`src/rtl/imem_if.sv`:
```
// Instruction memory request/ready bus.
// Master issues req/addr; slave answers with ready/rdata.
interface imem_if;
  logic        req;
  logic [31:0] addr;
  logic        ready;
  logic [31:0] rdata;

  modport master (
    output req, addr,
    input  ready, rdata
  );

  modport slave (
    input  req, addr,
    output ready, rdata
  );
endinterface

```
`src/rtl/if_fetch_ctrl.sv`:
```
// Fetch sequencer: owns the PC, talks to imem,
// and drives PCIn/instruction/freeze/flush of the IF reg.
module if_fetch_ctrl #(
  parameter logic [31:0] RESET_PC   = 32'h0,
  parameter int          WAIT_LIMIT = 255
) (
  input  logic        clk,
  input  logic        rst,
  input  logic        hazard,
  input  logic        branch_taken,
  input  logic [31:0] branch_addr,
  imem_if.master      imem,
  output logic [31:0] if_pc,
  output logic [31:0] if_instr,
  output logic        if_freeze,
  output logic        if_flush,
  output logic        fetch_err
);

  typedef enum logic [1:0] {
    BOOT, FETCH, HOLD, DRAIN
  } state_t;

  localparam logic [7:0] LIMIT = 8'(WAIT_LIMIT);

  state_t      state, state_n;
  logic [31:0] pc, pc_n;
  logic [31:0] req_addr, req_n;
  logic [31:0] hold_buf, hold_n;
  logic [7:0]  wait_cnt, cnt_n, cnt_inc;
  logic        err_q;
  logic        lim_hit;
  logic [31:0] pc4;

  assign pc4      = pc + 32'd4;
  assign cnt_inc  = (wait_cnt == 8'hFF) ? wait_cnt
                                        : wait_cnt + 8'd1;
  assign lim_hit  = (wait_cnt == LIMIT);
  assign fetch_err = err_q | lim_hit;

  // State, PC, capture buffers and sticky watchdog flag.
  always_ff @(posedge clk or negedge rst) begin
    if (!rst) begin
      state    <= BOOT;
      pc       <= RESET_PC;
      req_addr <= 32'h0;
      hold_buf <= 32'h0;
      wait_cnt <= 8'h0;
      err_q    <= 1'b0;
    end else begin
      state    <= state_n;
      pc       <= pc_n;
      req_addr <= req_n;
      hold_buf <= hold_n;
      wait_cnt <= cnt_n;
      err_q    <= err_q | lim_hit;
    end
  end

  // Next state and IF-reg/imem controls; branch beats hazard.
  always_comb begin
    state_n   = state;
    pc_n      = pc;
    req_n     = req_addr;
    hold_n    = hold_buf;
    cnt_n     = 8'h0;
    imem.req  = 1'b0;
    imem.addr = pc;
    if_freeze = 1'b0;
    if_flush  = 1'b0;
    if_pc     = req_addr + 32'd4;
    if_instr  = 32'h0;
    unique case (state)
      BOOT: begin
        if_flush = 1'b1;
        state_n  = FETCH;
      end
      FETCH: begin
        imem.req = 1'b1;
        req_n    = pc;
        if (imem.ready) begin
          if (branch_taken) begin
            pc_n     = branch_addr;
            if_flush = 1'b1;
          end else if (hazard) begin
            hold_n    = imem.rdata;
            if_freeze = 1'b1;
            state_n   = HOLD;
          end else begin
            if_instr = imem.rdata;
            if_pc    = pc4;
            pc_n     = pc4;
          end
        end else if (branch_taken) begin
          pc_n     = branch_addr;
          if_flush = 1'b1;
          state_n  = DRAIN;
        end else begin
          cnt_n = cnt_inc;
          if (hazard) if_freeze = 1'b1;
          else        if_flush  = 1'b1;
        end
      end
      HOLD: begin
        if (branch_taken) begin
          pc_n     = branch_addr;
          if_flush = 1'b1;
          state_n  = FETCH;
        end else if (hazard) begin
          if_freeze = 1'b1;
        end else begin
          if_instr = hold_buf;
          if_pc    = pc4;
          pc_n     = pc4;
          state_n  = FETCH;
        end
      end
      DRAIN: begin
        imem.req  = 1'b1;
        imem.addr = req_addr;
        if_flush  = 1'b1;
        if (branch_taken) pc_n = branch_addr;
        if (imem.ready) state_n = FETCH;
        else            cnt_n   = cnt_inc;
      end
      default: state_n = BOOT;
    endcase
  end

endmodule

```
`src/flat_wrapper.sv`:
```
// flat-port wrapper written by rule: the top's interface ports become plain ports
module if_fetch_ctrl_flat 
#(
  parameter logic [31:0] RESET_PC   = 32'h0,
  parameter int          WAIT_LIMIT = 255
)
  (clk, rst, hazard, branch_taken, branch_addr, if_pc, if_instr, if_freeze, if_flush, fetch_err, imem_req, imem_addr, imem_ready, imem_rdata);
  imem_if imem_i ();
  input  logic clk;
  input  logic rst;
  input  logic hazard;
  input  logic branch_taken;
  input  logic [31:0] branch_addr;
  output logic [31:0] if_pc;
  output logic [31:0] if_instr;
  output logic if_freeze;
  output logic if_flush;
  output logic fetch_err;
  output wire logic [$bits(imem_i.req)-1:0] imem_req;
  output wire logic [$bits(imem_i.addr)-1:0] imem_addr;
  input wire logic [$bits(imem_i.ready)-1:0] imem_ready;
  input wire logic [$bits(imem_i.rdata)-1:0] imem_rdata;
  assign imem_req = imem_i.req;
  assign imem_addr = imem_i.addr;
  assign imem_i.ready = imem_ready;
  assign imem_i.rdata = imem_rdata;
  if_fetch_ctrl #(.RESET_PC(RESET_PC), .WAIT_LIMIT(WAIT_LIMIT)) u_core (.clk(clk), .rst(rst), .hazard(hazard), .branch_taken(branch_taken), .branch_addr(branch_addr), .imem(imem_i), .if_pc(if_pc), .if_instr(if_instr), .if_freeze(if_freeze), .if_flush(if_flush), .fetch_err(fetch_err));
endmodule
```
`config.mk`:
```
export PLATFORM = asap7
export DESIGN_NAME = if_fetch_ctrl_flat
export DESIGN_NICKNAME = d
export VERILOG_FILES = /design/src/rtl/imem_if.sv /design/src/rtl/if_fetch_ctrl.sv /design/src/flat_wrapper.sv
export SDC_FILE = /design/constraint.sdc
export NUM_CORES = 1
export LEC_CHECK = 0
export BUFFER_PORTS_ARGS = -buffer_cell BUFx2_ASAP7_75t_R
export CORE_ASPECT_RATIO = 1.4
export CORE_MARGIN = 1.5
export CORE_UTILIZATION = 45
export CORNER = BC
export CTS_BUF_LIST = BUFx4_ASAP7_75t_R BUFx8_ASAP7_75t_R
export DETAILED_ROUTE_END_ITERATION = 7
export PLACE_DENSITY = 0.68
export SETUP_SLACK_MARGIN = 30.0
export SYNTH_ARGS = -nofsm -noshare
export SYNTH_HDL_FRONTEND = slang
export SYNTH_SLANG_ARGS = --single-unit
```
`constraint.sdc`:
```
# times in ps, capacitances in fF
create_clock -name clk -period 340 [get_ports clk]
set_input_delay 17 -clock clk [delete_from_list [all_inputs] [get_ports clk]]
set_output_delay 17 -clock clk [all_outputs]
set_load 1 [all_outputs]
```
==> results of run 1 <==
==> final timing paths <==
| kind | cells after the start | slack (ps) | start | endpoint |
|---|---|---|---|---|
| setup / recovery | 8 | 21 | u_core.pc[6] | if_pc[31] |
| hold / removal | 4 | 2 | branch_addr[31] | u_core.pc[31] |
| min in group asynchronous | 4 | 3 | rst | u_core.err_q |
| hold reg to reg | 1 | 36 | u_core.err_q | u_core.err_q |
| max in group asynchronous | 4 | 274 | rst | u_core.pc[9] |
| setup reg to reg | 7 | 78 | u_core.state[1] | u_core.hold_buf[0] |
==> metal layers <==
layer / GRT usage (%) / up-vias / wire, um
M1: - / 3835 / -
M2: 25.2 / 5880 / 1150
M3: 25.0 / 958 / 1850
M4: 3.12 / 105 / 463
M5: 2.52 / 0 / 92
M6: 0 / 0 / 0
M7: 0 / - / 0
==> Yosys cell counts (all sizes together) (4+ instances only) <==
| cell | count | area share, % |
|---|---|---|
| AND3 | 103 | 7.9 |
| DFFASRHQN | 107 | 36 |
| XNOR2 | 9 | 1.3 |
| OA22 | 5 | 0.64 |
| XOR2 | 18 | 2.5 |
| NAND2 | 63 | 4.8 |
| OR5 | 9 | 0.92 |
| OR2 | 20 | 1.5 |
| AO221 | 7 | 0.90 |
| OR3 | 34 | 2.7 |
| NOR3 | 4 | 0.56 |
| AND2 | 38 | 2.9 |
| INV | 62 | 2.4 |
| BUF | 89 | 6.0 |
| OAI21 | 23 | 2.4 |
| AO32 | 58 | 5.9 |
| OA21 | 44 | 3.9 |
| NOR2 | 18 | 1.4 |
| AO22 | 8 | 0.95 |
| AOI21 | 44 | 4.5 |
| AO21 | 73 | 5.6 |
| OA211 | 7 | 0.72 |
| OR4 | 22 | 2.0 |
==> through the flow <==
step	util, %	instance area (um2)
global placement	52.4	131
floorplan	-	119
detailed placement	52.4	131
global route	58.9	147
CTS	58.1	145
finish	58.9	147
==> timing repair <==
action	in CTS	in global routing
setup buffers	35	12
hold endpoints to repair	103	2
hold buffers	123	2
cloned	1	1
endpoints found under the setup margin	27	52
resized for setup	24	16
pin swaps	21	18
==> power groups by stage <==
stage          Clock (W)  Combinational [W]  Sequential [W]
4_1_cts         0.000249           0.000845        0.000617
2_1_floorplan          0           0.000595        0.000615
6_report        0.000247           0.000855        0.000619
5_1_grt         0.000262           0.000888        0.000625
3_3_place_gp           0           0.000743        0.000652
3_5_place_dp           0           0.000744        0.000653
==> worst register-to-register path, stage delays in order (launching register included) <==
cell	delay (ps)
DFFASRHQNx1	49
BUFx10	27
AND3x1	23
BUFx4f	34
NAND2x1	35
BUFx3	34
OA21x2	33
BUFx2	13
==> cell type report <==
cell class,instances,area [um2]
timing repair buffer,369,29.1
inverter,62,2.73
tie,107,4.68
clock buffer,9,0.919
sequential,107,40.6
clock inverter,6,0.700
tap,138,4.02
fill,1409,103
multi-input combinational,621,64.1
==> state kept, by name, summed over array words and instances (netlist names) <==
register / count
u_core.hold_buf: 32
u_core.pc: 32
u_core.req_addr: 32
u_core.wait_cnt: 8
u_core.state: 2
u_core.err_q: 1
==> logic make-up after synthesis <==
logic type	synth area share, %
other cells	0.0384
compound gates	27.0
xor+xnor	3.83
simple gates	25.2
buf+inv	8.33
flops	35.6
==> run summary, run 1 <==
switch share: 39.6%
Design Power: 0.00172 W
non-filler cells, final: 1419
die area: 359 um2
commonest non-fill, non-tap cells in the layout: 284 x BUFx2, 107 x DFFASRHQNx1, 107 x TIEHIx1
Leak Pwr: 79.2 nW
CP bufs+invs: 2
Routed wire per std cell: 2.50 um
clock share of power: 14.4%
Max Slew Vio Count: 0
Final Net Count: 1346
register clock-pin slew on the reported worst setup and hold paths: 24 ps
Clk Latency, worst-skew pair: 52 ps
post-route setup TNS: 0 ps
Worst Hold Margin: 2.19 ps
Starting Density: 45.7%
run status: completed
Ports: 169
Seq/Total Area, Yosys: 35.6%
Warnings, synthesis: 1
DPL Wire Length: 2.35 mm
Worst EP required: 323 ps
DRC Markers: 0
port bufs: 168
CTS Root Cell: BUFx4
Avg Cell Area, Syn: 0.129 um2
Largest stage delay, worst path: 50 ps
CTS max path bufs: 2
First-pass DRT Iterations: 4
placed instance count: 1230
power per cell area: 11700 nW/um2
Setup WS post-layout: 20.5 ps
combinational power share: 49.7%
Cell Rows: 69
VDD IR max: 0.00320 V
kind of cell adding the most delay to the critical path: simple AND/OR/NAND/NOR gates
total core area: 249 um2
starting DRC count in detailed routing: 370
slowest CP cell: DFFASRHQNx1
P&R area growth vs syn: 28.9%
Max Cap Viol: 0
GRT Util Overall: 11.5%
Hold Fails Final Rpt: 0
H-tree levels: 3
Clock Skews: 4.20 ps
vias in the first global route: 9355
CP Capture Type: output port
Yosys cell types: 39
cts bufs inserted: 9
global-route wire length before repair: 5.24 mm
top_reg_cell synth: DFFASRHQNx1
final setup vio count: 0
Critical Path AT: 302 ps
CP Launch Type: flop
P_sw: 0.000681 W
Hold Path Class: primary input to flop
gr ovfl total: 0
critical path peak fanout: 4
internal power: 0.00104 W
DP Worst Slack: 46.1 ps
DRT antenna net count: 0
synthesis-stage register bit count: 107
GPL Wtd Cong: 0.592
most common cell after layout, fill and taps aside: BUFx2
synthesized area: 114 um2
Die Wd: 16.4 um
DR vias/cell: 7.60
Final Critical Period: 319 ps
CTS tree: done
Syn Inst Count: 880
largest net degree at the start of global routing: 108
WS Path Type: flop to output port
unrepaired setup endpoints after global routing: true
Worst-Margin Slew: 220 ps
CP Cell Sequence: OR4x1 -> OR4x2 -> BUFx6f -> OR3x2 -> OR3x1 -> AO32x1 -> OA21x2 -> BUFx3
clock sink count: 107
Fmax achieved: 3130 MHz
Post-synth ARST share: 100%
Slew headroom: 31.4%
Final Cycle Share: 94.0%
Detailed Route WL: 3.55 mm
ratio of cells with drive above 1 in the final layout: 42.5%
ANT cells: 0
Die Ht: 21.8 um
Vias: 10800
share of power burned in registers: 36.0%
No activity file was read; power rests on OpenSTA's default activity.
==> inputs of run 2 (changes only) <==
--- a/config.mk
+++ b/config.mk
@@ -12,6 +12,7 @@
 export CORNER = BC
 export CTS_BUF_LIST = BUFx4_ASAP7_75t_R BUFx8_ASAP7_75t_R
 export DETAILED_ROUTE_END_ITERATION = 7
+export MAX_ROUTING_LAYER = M5
 export PLACE_DENSITY = 0.68
 export SETUP_SLACK_MARGIN = 30.0
 export SYNTH_ARGS = -nofsm -noshare
==> run summary, run 2 (synthesized netlist as in run 1, its figures left out) <==
CP Launch Type: flop
First-pass DRT Iterations: 4 (unchanged)
CTS tree: done
non-filler cells, final: 1432 (+0.92%)
DR vias/cell: 7.50 (-1.2%)
Leak Pwr: 80.3 nW (+1.4%)
RR Startpoint: u_core.pc[6]
most common cell after layout, fill and taps aside: BUFx2
largest net degree at the start of global routing: 66 (-39%)
Final Net Count: 1358 (+0.89%)
unrepaired setup endpoints after global routing: true
Ports: 169 (unchanged)
final setup vio count: 0 (unchanged)
reg2reg setup slack: 77 ps (about the same)
total core area: 249 um2 (unchanged)
DRT antenna net count: 0 (unchanged)
ratio of cells with drive above 1 in the final layout: 43.0% (+0.58 points)
Routed wire per std cell: 2.45 um (-2.2%)
VDD IR max: 0.00318 V (-0.40%)
Slew headroom: 63.9% (+32 points)
slowest CP cell: DFFASRHQNx1
cell area after layout: 148 um2 (+0.61%)
R2R depth: 8 (+1)
Worst-Margin Slew: 116 ps (-104 ps)
Worst Hold Depth: 4 (unchanged)
Clock Skews: 3.82 ps (-0.378 ps)
Fmax achieved: 3120 MHz (-0.27%)
Cell Area, Placed: 131 um2 (about the same)
most used cell, CP: OR5x1
GPL Wtd Cong: 0.665 (+12%)
DPL Wire Length: 2.38 mm (+1.3%)
hold_sp: branch_addr[19]
Max Slew Vio Count: 0 (unchanged)
CTS max path bufs: 2 (unchanged)
Worst EP required: 323 ps (about the same)
r2r endpoint: u_core.pc[19]
Die Ht: 21.8 um (unchanged)
Cell Rows: 69 (unchanged)
power per cell area: 11900 nW/um2 (+1.2%)
die area: 359 um2 (unchanged)
port bufs: 168 (unchanged)
post-route setup TNS: 0 ps (unchanged)
starting DRC count in detailed routing: 318 (-14%)
WS Path Type: flop to output port
CP Cell Sequence: OR5x1 -> OR5x1 -> OR5x1 -> AND3x1 -> AO21x1 -> OA21x2 -> BUFx3
Clk Latency, worst-skew pair: 52 ps (about the same)
Min-Delay Endpoint: u_core.pc[19]
CTS Root Cell: BUFx4
critical path peak fanout: 4 (unchanged)
P&R area growth vs syn: 29.7%
Critical Path AT: 303 ps (about the same)
Die Wd: 16.4 um (unchanged)
DRC Markers: 0 (unchanged)
FILL cells: 1444 (+2.5%)
ANT cells: 0 (unchanged)
Max Cap Viol: 0 (unchanged)
DP Worst Slack: 46.6 ps (+0.555 ps)
Detailed Route WL: 3.51 mm (-1.3%)
Largest stage delay, worst path: 53 ps (+3 ps)
H-tree levels: 3 (unchanged)
Final Cycle Share: 94.2% (+0.25 points)
commonest non-fill, non-tap cells in the layout: 275 x BUFx2, 107 x DFFASRHQNx1, 107 x TIEHIx1
CP Capture Type: output port
GRT Util Overall: 14.7% (+3.2 points)
Starting Density: 45.7% (unchanged)
start point of the critical path: u_core.req_addr[4]
register clock-pin slew on the reported worst setup and hold paths: 23 ps (about the same)
Hold Fails Final Rpt: 0 (unchanged)
Setup WS post-layout: 19.7 ps (-0.855 ps)
gr ovfl total: 0 (unchanged)
cts bufs inserted: 9 (unchanged)
Final Critical Period: 320 ps (+0.855 ps)
Worst Hold Margin: 2.98 ps (+0.796 ps)
run status: completed
Vias: 10700 (-0.30%)
Hold Path Class: primary input to flop
Regs by FF count: u_core.hold_buf: 32 flops, u_core.pc: 32 flops, u_core.req_addr: 32 flops
global-route wire length before repair: 5.15 mm (-1.7%)
clock sink count: 107 (unchanged)
vias in the first global route: 9409 (+0.58%)
placed instance count: 1232 (+0.16%)
-- run 2: changes by cell type in the layout (fill, tap and decap cells not counted), moves of 2 or more --
cell / change
BUFx8: +2
BUFx3: +27
BUFx2: -9
BUFx6f: -4
INVx4: -2
-- run 2: worst max-delay path by stage --
stage	end	slack, ps
floorplan	if_pc[26]	90
global placement	if_pc[31]	50
detailed placement	if_pc[31]	47
CTS	if_pc[31]	9
global route	if_pc[31]	15
finish	if_pc[31]	20
-- run 2: worst max-delay path, delay by kind of cell, from the launching register on --
kind	cells	cell delay [ps]
flops	1	53
buf+inv	1	13
compound gates	2	33
simple gates	4	151
-- run 2: layout make-up --
cell class / count / area, um2 / area share, %
tap: 138 / 4.02 / 2.72
clock buffer: 12 / 1.37 / 0.928
inverter: 62 / 2.73 / 1.85
sequential: 107 / 40.6 / 27.5
timing repair buffer: 380 / 29.8 / 20.2
tie: 107 / 4.68 / 3.17
clock inverter: 4 / 0.292 / 0.197
multi-input combinational: 622 / 64.3 / 43.5
-- run 2: metrics by stage --
step	util, %	power [W]
6_report	59.2	0.00175
3_5_place_dp	52.4	0.00140
5_1_grt	59.2	0.00180
4_1_cts	58.1	0.00172
3_3_place_gp	52.4	0.00139
2_1_floorplan	-	0.00121
-- run 2: per-layer routing --
layer,up-vias,wire (um),GRT usage [%]
M3,934,1790,24.2
M5,0,143,3.52
M6,0,0,-
M1,3861,-,-
M2,5830,1160,24.5
M4,121,414,2.80
M7,-,0,-
-- run 2: where the power goes --
group | switching, W | internal [W] | total [W]
sequential | 0.0000957 | 0.000523 | 0.000619
clock | 0.000166 | 0.000103 | 0.000269
combinational | 0.000414 | 0.000450 | 0.000864
total | 0.000676 | 0.00108 | 0.00175
-- run 2: what timing repair did --
item | CTS | global route
resized for setup | 31 | 13
gates cloned | 0 | 2
setup buffers | 34 | 24
setup endpoints to repair | 54 | 33
pin swaps | 28 | 25
hold endpoints to repair | 91 | 3
hold buffers | 121 | 3
==> inputs of run 3 (changes only) <==
--- a/config.mk
+++ b/config.mk
@@ -13,7 +13,7 @@
 export CTS_BUF_LIST = BUFx4_ASAP7_75t_R BUFx8_ASAP7_75t_R
 export DETAILED_ROUTE_END_ITERATION = 7
 export MAX_ROUTING_LAYER = M5
-export PLACE_DENSITY = 0.68
+export PLACE_DENSITY = 0.71
 export SETUP_SLACK_MARGIN = 30.0
 export SYNTH_ARGS = -nofsm -noshare
 export SYNTH_HDL_FRONTEND = slang
==> constraint.sdc (replaced) <==
# times in ps, capacitances in fF
create_clock -name clk -period 260 [get_ports clk]
set_input_delay 13 -clock clk [delete_from_list [all_inputs] [get_ports clk]]
set_output_delay 13 -clock clk [all_outputs]
set_load 1 [all_outputs]
==> run summary, run 3 (synthesized netlist as in run 1, its figures left out) <==
run status: complete, but fails checks
failing checks: negative setup slack
Critical Path AT: 297 ps (-7 ps)
Ports: 169 (unchanged)
Final Net Count: 1487 (+9.5%)
Max Slew Vio Count: 0 (unchanged)
CP Capture Type: output port
post-route setup TNS: -1129 ps (-1129 ps)
Worst EP required: 247 ps (-76 ps)
Largest stage delay, worst path: 46 ps (-7 ps)
critical path peak fanout: 5 (+1)
most used cell, CP: BUFx3
CTS tree: done
vias in the first global route: 10300 (+9.2%)
largest net degree at the start of global routing: 37 (-44%)
ANT cells: 0 (unchanged)
Vias: 11700 (+8.7%)
Die Wd: 16.4 um (unchanged)
ratio of cells with drive above 1 in the final layout: 49.2% (+6.1 points)
register clock-pin slew on the reported worst setup and hold paths: 24 ps (+2 ps)
P&R area growth vs syn: 47.0%
Setup WS post-layout: -49.6 ps (-69.3 ps)
placed instance count: 1303 (+5.8%)
DPL Wire Length: 2.50 mm (+5.2%)
port bufs: 168 (unchanged)
Detailed Route WL: 4.03 mm (+15%)
most common cell after layout, fill and taps aside: BUFx3
Regs by FF count: u_core.hold_buf: 32 flops, u_core.pc: 32 flops, u_core.req_addr: 32 flops
power per cell area: 15300 nW/um2 (+29%)
Fmax achieved: 3230 MHz
Worst-Margin Slew: 109 ps (-6.20 ps)
WS Path Type: flop to output port
cts bufs inserted: 9 (unchanged)
Slew headroom: 65.8% (+1.9 points)
Clk Latency, worst-skew pair: 52 ps (about the same)
clock sink count: 107 (unchanged)
die area: 359 um2 (unchanged)
Leak Pwr: 103 nW (+28%)
Hold Path Class: primary input to flop
CTS max path bufs: 2 (unchanged)
Max Cap Viol: 0 (unchanged)
starting DRC count in detailed routing: 265 (-17%)
Starting Density: 45.7% (unchanged)
DRT antenna net count: 0 (unchanged)
CP Cell Sequence: OR3x4 -> OR4x2 -> OR4x1 -> BUFx3 -> NOR2x2 -> XNOR2x2 -> AO21x1 -> BUFx3
H-tree levels: 3 (unchanged)
total core area: 249 um2 (unchanged)
Routed wire per std cell: 2.58 um (+5.5%)
DR vias/cell: 7.49 (-0.25%)
GPL Wtd Cong: 0.680 (+2.2%)
Final Critical Period: 310 ps
gr ovfl total: 0 (unchanged)
DRC Markers: 0 (unchanged)
CTS Root Cell: BUFx4
Final Cycle Share: 119%
GRT Util Overall: 16.2% (+1.5 points)
final setup vio count: 48 (+48)
unrepaired setup endpoints after global routing: true
First-pass DRT Iterations: 4 (unchanged)
non-filler cells, final: 1561 (+9.0%)
commonest non-fill, non-tap cells in the layout: 229 x BUFx3, 212 x BUFx2, 107 x DFFASRHQNx1, 107 x TIEHIx1, 102 x AND3x1
Cell Rows: 69 (unchanged)
VDD IR max: 0.00418 V (+31%)
CP Launch Type: flop
Hold Fails Final Rpt: 0 (unchanged)
Clock Skews: 4.11 ps (+0.283 ps)
global-route wire length before repair: 5.64 mm (+9.5%)
Die Ht: 21.8 um (unchanged)
slowest CP cell: DFFASRHQNx1
-- run 3: cell count changes in the layout (fill, tap and decap cells not counted), sizes merged --
cell  delta
BUF    +125
OA21     +2
INV      +2
-- run 3: path summary, 6_finish.rpt --
kind / from / end / slack (ps) / cells after the start
max: u_core.pc[11] / if_pc[30] / -50 / 8
max reg2reg: u_core.pc[11] / u_core.pc[17] / 6 / 9
min reg2reg: u_core.err_q / u_core.err_q / 35 / 1
min: imem_rdata[11] / u_core.hold_buf[11] / 3 / 5
min in group asynchronous: rst / u_core.state[1] / 6 / 4
max in group asynchronous: rst / u_core.pc[30] / 186 / 5
-- run 3: layer usage --
layer / GRT usage, % / wire, um / vias up
M7: - / 0 / -
M6: - / 0 / 0
M5: 4.39 / 208 / 0
M4: 3.04 / 520 / 170
M3: 27.5 / 2140 / 1094
M2: 25.5 / 1160 / 6297
M1: - / - / 4124
-- run 3: area by class of cell --
type                       instances  area, um2
multi-input combinational        624       67.0
inverter                          62       2.74
timing repair buffer             507       46.9
clock buffer                      10       1.09
sequential                       107       40.6
fill                            1269       82.0
clock inverter                     6      0.467
tie                              107       4.68
tap                              138       4.02
-- run 3: timing repair --
action	CTS	global route
setup buffers	44	37
pin swaps	65	39
hold endpoints to repair	100	1
gates cloned	12	11
hold buffers	137	1
gates resized for setup	188	73
endpoints found under the setup margin	117	123
-- run 3: where the power goes --
group / switching, W / internal, W / total (W)
clock: 0.000223 / 0.000114 / 0.000337
sequential: 0.0000835 / 0.000684 / 0.000768
combinational: 0.000665 / 0.000796 / 0.00146
-- run 3: critical path: cells and delay by family (launching register included) --
family / cells / cell delay (ps)
and+or+nand+nor: 4 / 120
DFF: 1 / 46
buffers and inverters: 2 / 34
xor gates and xnor gates: 1 / 25
AOI/OAI and AO/OA: 1 / 16
-- run 3: stage by stage --
step           worst slack (ps)  utilization, %  instance area [um2]  power (W)  hold slack [ps]
3_5_place_dp               4.03            55.1                  137    0.00192             28.2
3_3_place_gp               7.09            55.1                  137    0.00191             28.2
5_1_grt                   -55.3            67.1                  167    0.00263           0.0762
2_1_floorplan              11.8               -                  119    0.00158            -3.90
4_1_cts                   -46.4            64.1                  160    0.00246            0.301
6_report                  -49.6            67.1                  167    0.00257             2.96
